File: src/rtl/pc_sequencer.sv
// Multi-cycle PC sequencer: FETCH/DECODE/EXECUTE stepping with imem handshake,
// branch resolution and halt/resume. Optional counters under PC_SEQ_PERF_CNT_EN.
module pc_sequencer #(
  parameter logic [31:0] RESET_PC = 32'h0
) (
  input  logic        clk,
  input  logic        reset,
  input  logic        start,
  input  logic        resume,
  output logic        imem_req,
  output logic [31:0] imem_addr,
  input  logic        imem_ack,
  input  logic [31:0] imem_rdata,
  output logic [31:0] instr,
  output logic        instr_valid,
  input  logic        exec_done,
  input  logic [2:0]  branch_op,
  input  logic [31:0] reg2_data,
  input  logic [31:0] branch_target,
  input  logic        halt_op,
  output logic [31:0] pc,
  output logic        halted,
  output logic [2:0]  state
`ifdef PC_SEQ_PERF_CNT_EN
  ,
  output logic [31:0] retired_cnt,
  output logic [15:0] taken_cnt
`endif
);

  localparam logic [2:0] S_IDLE    = 3'd0;
  localparam logic [2:0] S_FETCH   = 3'd1;
  localparam logic [2:0] S_DECODE  = 3'd2;
  localparam logic [2:0] S_EXECUTE = 3'd3;
  localparam logic [2:0] S_HALTED  = 3'd4;

  logic [2:0]  state_q, state_d;
  logic [31:0] pc_q, pc_d;
  logic [31:0] instr_q, instr_d;
  logic        br_taken;

  // Signed tests reduce to sign bit and zero detect.
  always_comb begin
    br_taken = 1'b0;
    case (branch_op)
      3'b001:  br_taken = 1'b1;
      3'b011:  br_taken = reg2_data[31];
      3'b101:  br_taken = !reg2_data[31] && (reg2_data != '0);
      3'b111:  br_taken = (reg2_data == '0);
      default: br_taken = 1'b0;
    endcase
  end

  always_comb begin
    state_d = state_q;
    pc_d    = pc_q;
    instr_d = instr_q;
    case (state_q)
      S_IDLE: begin
        if (start) state_d = S_FETCH;
      end
      S_FETCH: begin
        if (imem_ack) begin
          instr_d = imem_rdata;
          state_d = S_DECODE;
        end
      end
      S_DECODE: state_d = S_EXECUTE;
      S_EXECUTE: begin
        if (exec_done) begin
          if (halt_op) begin
            state_d = S_HALTED;
          end else if (br_taken) begin
            pc_d    = branch_target;
            state_d = S_FETCH;
          end else begin
            pc_d    = pc_q + 32'd1;
            state_d = S_FETCH;
          end
        end
      end
      S_HALTED: begin
        if (resume) begin
          pc_d    = pc_q + 32'd1;
          state_d = S_FETCH;
        end
      end
      default: state_d = S_IDLE;
    endcase
  end

  always_ff @(posedge clk) begin
    if (reset) begin
      state_q <= S_IDLE;
      pc_q    <= RESET_PC;
      instr_q <= '0;
    end else begin
      state_q <= state_d;
      pc_q    <= pc_d;
      instr_q <= instr_d;
    end
  end

  assign imem_req    = (state_q == S_FETCH);
  assign imem_addr   = pc_q;
  assign instr       = instr_q;
  assign instr_valid = (state_q == S_DECODE);
  assign pc          = pc_q;
  assign halted      = (state_q == S_HALTED);
  assign state       = state_q;

`ifdef PC_SEQ_PERF_CNT_EN
  logic [31:0] retired_q;
  logic [15:0] taken_q;
  logic        retire_evt;
  logic        taken_evt;

  assign retire_evt = (state_q == S_EXECUTE) && exec_done;
  assign taken_evt  = retire_evt && !halt_op && br_taken;

  always_ff @(posedge clk) begin
    if (reset) begin
      retired_q <= '0;
      taken_q   <= '0;
    end else begin
      if (retire_evt) retired_q <= retired_q + 32'd1;
      if (taken_evt && (taken_q != '1)) taken_q <= taken_q + 16'd1;
    end
  end

  assign retired_cnt = retired_q;
  assign taken_cnt   = taken_q;
`endif

endmodule
File: config.mk
export PLATFORM = asap7
export DESIGN_NAME = pc_sequencer
export DESIGN_NICKNAME = d
export VERILOG_FILES = /design/src/rtl/pc_sequencer.sv
export SDC_FILE = /design/constraint.sdc
export NUM_CORES = 1
export LEC_CHECK = 0
export ABC_AREA = 1
export BUFFER_PORTS_ARGS = -buffer_cell BUFx2_ASAP7_75t_R
export CORE_MARGIN = 1
export CORE_UTILIZATION = 32
export CORNER = BC
export CTS_CLUSTER_DIAMETER = 15
export DETAILED_ROUTE_END_ITERATION = 12
export PLACE_DENSITY = 0.67
export SYNTH_ARGS = -nofsm -noshare
export SYNTH_HDL_FRONTEND = slang
export SYNTH_SLANG_ARGS = --single-unit
export TNS_END_PERCENT = 10
File: constraint.sdc
# times in ps, capacitances in fF
create_clock -name clk -period 238 [get_ports clk]
set_input_delay 11.9 -clock clk [delete_from_list [all_inputs] [get_ports clk]]
set_output_delay 11.9 -clock clk [all_outputs]
set_load 2 [all_outputs]
==> flow_summary.ini, run 1 <==
[run_status]
outcome = finished clean

[floorplanning]
die_x_um = 17.1
initial_core_util_pct = 32.6
ios = 208
dieArea_um2 = 291
core-area_um2 = 223
rows = 55
die_y_um = 17.1

[layout]
final_cell_area_um2 = 97.4
fill_cells = 1163
final_net_count = 1025
area_growth_pct = 34.3
fin_cells = 1034
postLayoutCoreUtil_pct = 43.7
drive_gt1_share_pct = 49.4
antenna_cells = 0

[routing]
vias = 6054
drc = 0
drtAntennaViolNets = 0
vias_per_cell = 5.85
drt_iter0_drc = 91
drt_first_pass_iters = 4
wirelength_um = 1790
wl_per_cell_um = 1.73

[placement]
post-place-ws_ps = 17.0
dp_cells = 899
place.gp.congestion = 0.561
port_buffers = 207
placed_area_um2 = 86.2
hpwlAfterDp_um = 1360

[timing]
rsz0062_at_grt = no
period_share_pct = 96.6
finalHoldViolations = 0
skew_ps = 2.72
setup-tns-final_ps = 0
fin_ws_ps = 7.97
whs_ps = 1.22
period_needed_ps = 230
slew_viol_final = 0
fmax_mhz = 4350
finalSetupViolCount = 0
worst_pin_slew_ps = 130
slew_headroom_pct = 59.3

[clock_network]
cts_tree = built
cts_root_buffer = BUFx4
clk_pin_slew_ps = 17
cts.sinks = 67
cts_max_level = 3
numCtsBuffers = 9
clock_latency_ps = 48
cts.path.max_buffers = 2
cts_setup_buffers = 0

[logic_synthesis]
synth_top_cell_by_area = DFFHQNx1
ys_types = 33
syn_nets = 741
syn_area_um2 = 72.6
avgSynthCellArea_um2 = 0.114
yosysSeqAreaShare_pct = 26.9
yosys_register_bits = 67
synthCells = 635
netlist.area_leader.share_pct = 26.9
yosys_warnings = 1
synth.area.top_cells = DFFHQNx1 (27%), NAND2x1 (16%), AOI21x1 (11%)

[setup_path]
cp-end-kind = register
cp_common_cell = AOI21x1
reg2reg_to = imem_addr[9]
ff2ff_path_depth = 9
startpoint_type = register
rrSetupSlack_ps = 8
critPathArrivalTime_ps = 271
crit_type = register to register
required_ps = 279
r2r_start = state[0]
cp_max_fo = 22
crit_path_top_delay_cell = DFFHQNx1
slowest_delay_ps = 49
path_cells = INVx2 -> AND3x1 -> AND2x2 -> OAI21x1 -> BUFx6f -> AOI21x1 -> NAND2x1 -> AOI21x1 -> BUFx2

[min_path]
hold_end = state[0]
hold_path_class = input pin to register
hold_path_startpoint = reset
hold_depth = 3

[grt]
grt.total_usage_pct = 7.62
grt_pass1_vias = 6020
grt_pass1_wl_um = 2820
gr-total-overflow = 0
grt_start_max_net_pins = 33

[pwr]
power_mw = 1.58
vdd_drop_max_uv = 5410
p_per_area_nw_per_um2 = 16200
p_leak_nw = 62.3

[flow_run]
maxCapViolations = 0
==> power by group <==
| group | total, mW | internal [mW] | leakage (nW) | switching (mW) |
|---|---|---|---|---|
| Combinational | 0.542 | 0.263 | 49.0 | 0.278 |
| Clock | 0.448 | 0.274 | 2.29 | 0.174 |
| Sequential | 0.586 | 0.534 | 11.0 | 0.0524 |
| Total | 1.58 | 1.07 | 62.3 | 0.505 |
==> cells in the final DEF, fill, tap and decap left out, drive strengths merged, types with 9 or more instances in the layout <==
cell,instances
AND2,9
AND3,10
AOI21,67
BUF,348
DFFHQN,67
INV,116
NAND2,150
NOR2,57
OA211,33
OAI21,16
XOR2,18
==> cell type report <==
| cell class | count | area, um^2 | share of cell area, % |
|---|---|---|---|
| Multi-Input combinational cell | 393 | 42.1 | 43.2 |
| Tap cell | 110 | 3.21 | 3.29 |
| Sequential cell | 67 | 19.5 | 20.1 |
| Clock buffer | 13 | 2.35 | 2.41 |
| Timing Repair Buffer | 335 | 24.9 | 25.6 |
| Inverter | 113 | 5.12 | 5.25 |
| Clock inverter | 3 | 0.219 | 0.224 |
==> state kept, by name, summed over array words and instances, names as in the netlist <==
name / cells
imem_addr: 32
instr: 32
state: 3
==> routing by layer <==
metal | vias up | wire, um | GRT usage [%]
M3 | 373 | 804 | 14.5
M1 | 2494 | - | -
M4 | 94 | 284 | 5.74
M6 | 0 | 0 | 0
M7 | - | 0 | 0
M2 | 3093 | 626 | 15.2
M5 | 0 | 74 | 2.04
==> repair_timing <==
item | 4_1_cts | 5_1_grt
hold buffers | 119 | 0
hold endpoints to repair | 66 | 0
resized for setup | 0 | 0
==> critical path: cells and delay by family, from the launching register on <==
| family | cells | cell delay, ps |
|---|---|---|
| buffers and inverters | 3 | 61 |
| and+or+nand+nor | 3 | 52 |
| DFF | 1 | 49 |
| AOI/OAI and AO/OA | 3 | 48 |
==> worst max path at each step <==
stage	startpoint	end	slack [ps]	depth (start not counted)
after global routing	state[0]	imem_addr[9]	1	9
after global placement	imem_addr[0]	imem_addr[23]	21	11
after detailed placement	imem_addr[0]	imem_addr[23]	17	11
after CTS	state[0]	imem_addr[9]	12	9
after floorplan	imem_addr[0]	imem_addr[23]	34	11
final	state[0]	imem_addr[9]	8	9
==> kinds of logic (layout without fill, tap and decap cells) <==
kind of cell              count (synthesis)  after routing  share of synthesized area, %
buffers and inverters                   175            464                          15.1
and+or+nand+nor                         245            245                          33.3
xor gates and xnor gates                 19             19                          4.26
DFF                                      67             67                          26.9
AOI/OAI and AO/OA                       129            129                          20.4
==> synthesized netlist by cell type <==
| cell type | number |
|---|---|
| AND2x2 | 8 |
| AND2x4 | 1 |
| AND3x1 | 10 |
| AND4x1 | 3 |
| AND4x2 | 1 |
| AO21x1 | 6 |
| AOI211x1 | 1 |
| AOI21x1 | 67 |
| BUFx12f | 4 |
| BUFx2 | 47 |
| BUFx3 | 3 |
| BUFx4f | 2 |
| BUFx5 | 1 |
| BUFx6f | 5 |
| DFFHQNx1 | 67 |
| INVx1 | 103 |
| INVx2 | 8 |
| INVx3 | 2 |
| NAND2x1 | 130 |
| NAND2x2 | 20 |
| NAND3x1 | 7 |
| NAND3x2 | 1 |
| NOR2x1 | 49 |
| NOR2x2 | 8 |
| NOR3x1 | 3 |
| OA211x2 | 33 |
| OA21x2 | 6 |
| OAI21x1 | 16 |
| OR2x2 | 1 |
| OR4x1 | 3 |
| XNOR2x2 | 1 |
| XOR2x1 | 3 |
| XOR2x2 | 15 |
(Power assumes the default switching activity.)
==> run 2, diff against run 1 <==
- CORE_UTILIZATION: 32 -> 40
- PLACE_DENSITY: 0.67 -> 0.77
==> flow_summary.ini, run 2 (synthesis gave the netlist of run 1 again) <==
[routing]
m4WireLength_um = 225
drt_iter0_drc = 94
drc = 0
wl_m3_um = 827
vias = 6150
drt_first_pass_iters = 4
vias_per_cell = 5.94
wl_m2_um = 613
drtAntennaViolNets = 0
wirelength_um = 1750
wl_per_cell_um = 1.69

[pwr]
power_mw = 1.49
p_leak_nw = 62.4
p_per_area_nw_per_um2 = 15100
vdd_drop_max_uv = 4380

[setup_path]
cp_max_fo = 7
cp-end-kind = register
ff2ff_path_depth = 12
critPathArrivalTime_ps = 275
path_cells = NOR2x1 -> NAND2x2 -> NOR2x2 -> NAND2x2 -> NOR2x2 -> NAND2x2 -> OAI21x1 -> NAND2x1 -> NAND2x1 -> NAND2x1 -> AOI21x1 -> BUFx2
slowest_delay_ps = 50
startpoint_type = register
required_ps = 286
crit_path_top_delay_cell = DFFHQNx1
cp.depth = 12
startpoint = imem_addr[2]
rrSetupSlack_ps = 11
cp_num_buf_inv = 1
reg2reg_to = imem_addr[30]
r2r_start = imem_addr[2]
path_delay_family = simple AND/OR/NAND/NOR gates
crit_type = register to register
crit_end = imem_addr[30]

[layout]
multiInputGateArea_um2 = 42.1
drive_gt1_share_pct = 50.5
final_net_count = 1038
fin_cells = 1035
fill_cells = 883
area_growth_pct = 35.3
antenna_cells = 0
postLayoutCoreUtil_pct = 55.4
final_cell_area_um2 = 98.2
final_cell_mix = BUFx2 (337), NAND2x1 (130), INVx1 (103), AOI21x1 (67), DFFHQNx1 (63)
regArea_um2 = 19.6
final_common_cell = BUFx2

[grt]
grt_start_max_net_pins = 65
grt_pass1_vias = 6084
gr-total-overflow = 0
grt.total_usage_pct = 8.81
grt_pass1_wl_um = 2760

[floorplanning]
initial_core_util_pct = 41.0
dieArea_um2 = 239
rows = 49
die_x_um = 15.5
die_y_um = 15.5
ios = 208
core-area_um2 = 177

[timing]
worst_pin_slew_ps = 130
setup-tns-final_ps = 0
finalHoldViolations = 0
slew_viol_final = 0
period_needed_ps = 227
rsz0062_at_grt = no
period_share_pct = 95.6
finalSetupViolCount = 0
slew_headroom_pct = 59.3
fmax_mhz = 4400
skew_ps = 3.44

[placement]
placed_area_um2 = 85.6
port_buffers = 207
place.gp.congestion = 0.568
hpwlAfterDp_um = 1280
dp_cells = 885

[run_status]
outcome = finished clean

[clock_network]
cts_tree = built
clock_latency_ps = 49
cts.path.max_buffers = 2
cts_root_buffer = BUFx4
clk_pin_slew_ps = 22
cts.sinks = 67
numCtsBuffers = 9
cts_max_level = 3

[min_path]
hold_path_class = input pin to register
hold_path_startpoint = branch_target[4]

[flow_run]
maxCapViolations = 0
## run 2: report_power, final
| group | total (mW) | internal, mW | switching [mW] | leakage (nW) |
|---|---|---|---|---|
| Combinational | 0.562 | 0.278 | 0.284 | 49.8 |
| Clock | 0.340 | 0.124 | 0.216 | 1.47 |
| Sequential | 0.583 | 0.535 | 0.0489 | 11.2 |
| Total | 1.49 | 0.937 | 0.548 | 62.4 |
## run 2: area by class of cell
| type | count | area share (%) |
|---|---|---|
| Inverter | 113 | 5.21 |
| Timing Repair Buffer | 348 | 26.3 |
| Clock inverter | 7 | 1.75 |
| Tap cell | 98 | 2.91 |
| Clock buffer | 9 | 0.936 |
| Sequential cell | 67 | 20.0 |
| Multi-Input combinational cell | 393 | 42.9 |
## run 2: timing repair
item	in CTS	in global routing
setup endpoints to repair	0	14
hold buffers	128	2
setup buffers	0	3
endpoints found under the hold margin	67	2
resized for setup	0	7
## run 2: stage by stage
step | setup slack, ps | hold slack (ps)
floorplan | 34.0 | 15.9
global placement | 21.0 | 29.7
detailed placement | 16.5 | 29.8
CTS | 6.73 | 0.00185
global route | 1.59 | 0.0712
finish | 10.5 | 0.894
## run 2: metal layers
metal	share of wire, %	vias to the layer above	track usage, %
M1	-	2519	-
M2	35	3118	17.4
M3	47	408	17.4
M4	13	105	5.23
M5	4.9	0	2.98
M6	0	0	0
M7	0	-	0
## run 2: worst min-delay path by stage
stage	to	slack, ps	cells past startpoint
after floorplan	imem_addr[0]	16	2
final	imem_addr[4]	0.9	6
after global routing	imem_addr[20]	0.07	6
after detailed placement	imem_addr[0]	30	3
after global placement	imem_addr[0]	30	3
after CTS	imem_addr[4]	0.002	6
## run 2: worst register-to-register path, stage by stage, from the launching register on
cell      delay, ps
DFFHQNx1         50
NOR2x1           18
NAND2x2          23
NOR2x2           23
NAND2x2          18
NOR2x2           17
NAND2x2          15
OAI21x1           9
NAND2x1          10
NAND2x1           8
NAND2x1          12
AOI21x1           7
BUFx2            16
==> run 3, diff against run 2 <==
- BUFFER_PORTS_ARGS: -buffer_cell BUFx2_ASAP7_75t_R -> -buffer_cell BUFx4_ASAP7_75t_R
- SLEW_MARGIN: unset -> 20
==> flow_summary.ini, run 3 (synthesis gave the netlist of run 1 again) <==
[clock_network]
cts.path.max_buffers = 2
cts_repair_resize_count = 0
hold_buffers = 108
clk_pin_slew_ps = 20
cts_setup_buffers = 0
cts_max_level = 3
cts.sinks = 67
numCtsBuffers = 9
clock_latency_ps = 50
cts_tree = built
cts_root_buffer = BUFx4

[routing]
vias_per_cell = 5.82
wirelength_um = 1710
drt_first_pass_iters = 4
drt_iter0_drc = 134
drtAntennaViolNets = 0
vias = 5879
drc = 0
wl_per_cell_um = 1.69

[min_path]
hold_end = imem_addr[24]
hold_path_class = input pin to register
hold_path_startpoint = branch_target[24]
hold_depth = 6

[pwr]
combPwrFrac_pct = 38.1
p_per_area_nw_per_um2 = 15400
p_leak_nw = 68.0
p_seq_share_pct = 37.1
switching_share_pct = 33.0
p_clk_share_pct = 24.7
p_switching_mw = 0.520
internal_power_mw = 1.05
vdd_drop_max_uv = 5480

[floorplanning]
die_y_um = 15.5
initial_core_util_pct = 41.0
die_x_um = 15.5
ios = 208
dieArea_um2 = 239
core-area_um2 = 177
rows = 49

[setup_path]
r2r_start = state[2]
critPathArrivalTime_ps = 265
path_cells = INVx3 -> AND3x1 -> NOR2x2 -> INVx2 -> AOI21x1 -> BUFx6f -> AOI21x1 -> NAND2x1 -> AOI21x1 -> BUFx2
cp_common_cell = AOI21x1
rrSetupSlack_ps = 13
cp-end-kind = register
cp_num_buf_inv = 4
startpoint_type = register
crit_type = register to register
crit_path_top_delay_cell = DFFHQNx1
reg2reg_to = imem_addr[4]
required_ps = 279
path_delay_family = buffers and inverters
cp_max_fo = 16
slowest_delay_ps = 52
ff2ff_path_depth = 10

[timing]
setup-tns-final_ps = 0
slew_viol_final = 0
finalHoldViolations = 0
slew_headroom_pct = 59.2
fmax_mhz = 4450
skew_ps = 4.38
period_share_pct = 94.4
period_needed_ps = 225
rsz0062_at_grt = no
finalSetupViolCount = 0
worst_pin_slew_ps = 131

[layout]
fill_cells = 897
final_net_count = 1014
multiInputGateArea_um2 = 42.1
final_cell_mix = BUFx4 (216), NAND2x1 (130), BUFx2 (108), INVx1 (103)
drive_gt1_share_pct = 48.7
fin_cells = 1011
final_common_cell = BUFx4
regArea_um2 = 19.5
area_growth_pct = 40.9
antenna_cells = 0

[grt]
grt_start_max_net_pins = 53
grt_pass1_wl_um = 2780
grt.total_usage_pct = 8.87
grt_pass1_vias = 5946
gr-total-overflow = 0

[run_status]
outcome = finished clean

[placement]
dp_cells = 887
place.gp.congestion = 0.557
port_buffers = 207
hpwlAfterDp_um = 1310

[flow_run]
maxCapViolations = 0
[run 3: cell count changes in the layout (fill, tap and decap cells not counted), sizes merged]
cell	delta
CKINVDC	-2
BUF	-22
[run 3: worst max-delay path by stage]
stage | from | endpoint | slack (ps) | cells after the start
floorplan | imem_addr[0] | imem_addr[23] | 34 | 11
global placement | state[1] | imem_addr[15] | 21 | 8
detailed placement | imem_addr[0] | imem_addr[19] | 19 | 10
CTS | state[2] | imem_addr[4] | 13 | 10
global route | state[2] | imem_addr[4] | 2 | 10
finish | state[2] | imem_addr[4] | 13 | 10
[run 3: per-layer routing]
metal,GRT usage (%),up-vias,wire [um]
M1,-,2475,-
M2,18.0,2926,606
M3,16.9,363,784
M4,5.49,115,225
M5,3.17,0,90
M6,0,0,0
M7,0,-,0
[run 3: layout make-up]
class / instances / area share (%)
inverters: 113 / 5.00
flip-flops and latches: 67 / 19.1
multi-input cells: 393 / 41.2
repair buffers: 324 / 29.4
clock inverters: 5 / 0.969
clock buffers: 11 / 1.55
well taps: 98 / 2.79
[run 3: power groups by stage]
stage                     clock (mW)  sequential (mW)  combinational [mW]
after detailed placement           0            0.601               0.558
after floorplan                    0            0.597               0.374
final                          0.389            0.584               0.600
after CTS                      0.392            0.584               0.599
after global placement             0            0.602               0.556
after global routing           0.405            0.588               0.627
[run 3: metrics by stage]
stage / hold WS, ps / utilization, % / power (mW) / area [um^2] / setup WS [ps]
finish: 4.55 / 57.7 / 1.57 / 102 / 13.4
detailed placement: 33.8 / 51.8 / 1.16 / 91.8 / 19.5
CTS: 4.31 / 57.7 / 1.57 / 102 / 13.4
global placement: 33.3 / 51.8 / 1.16 / 91.8 / 20.8
floorplan: 15.9 / - / 0.971 / 72.6 / 34.0
global route: 4.98 / 57.7 / 1.62 / 102 / 1.73
[run 3: worst register-to-register path, stage delays in order, from the launching register on]
cell and delay (ps):
DFFHQNx1 52, INVx3 13, AND3x1 30, NOR2x2 14, INVx2 7, AOI21x1 20
BUFx6f 29, AOI21x1 17, NAND2x1 9, AOI21x1 9, BUFx2 15
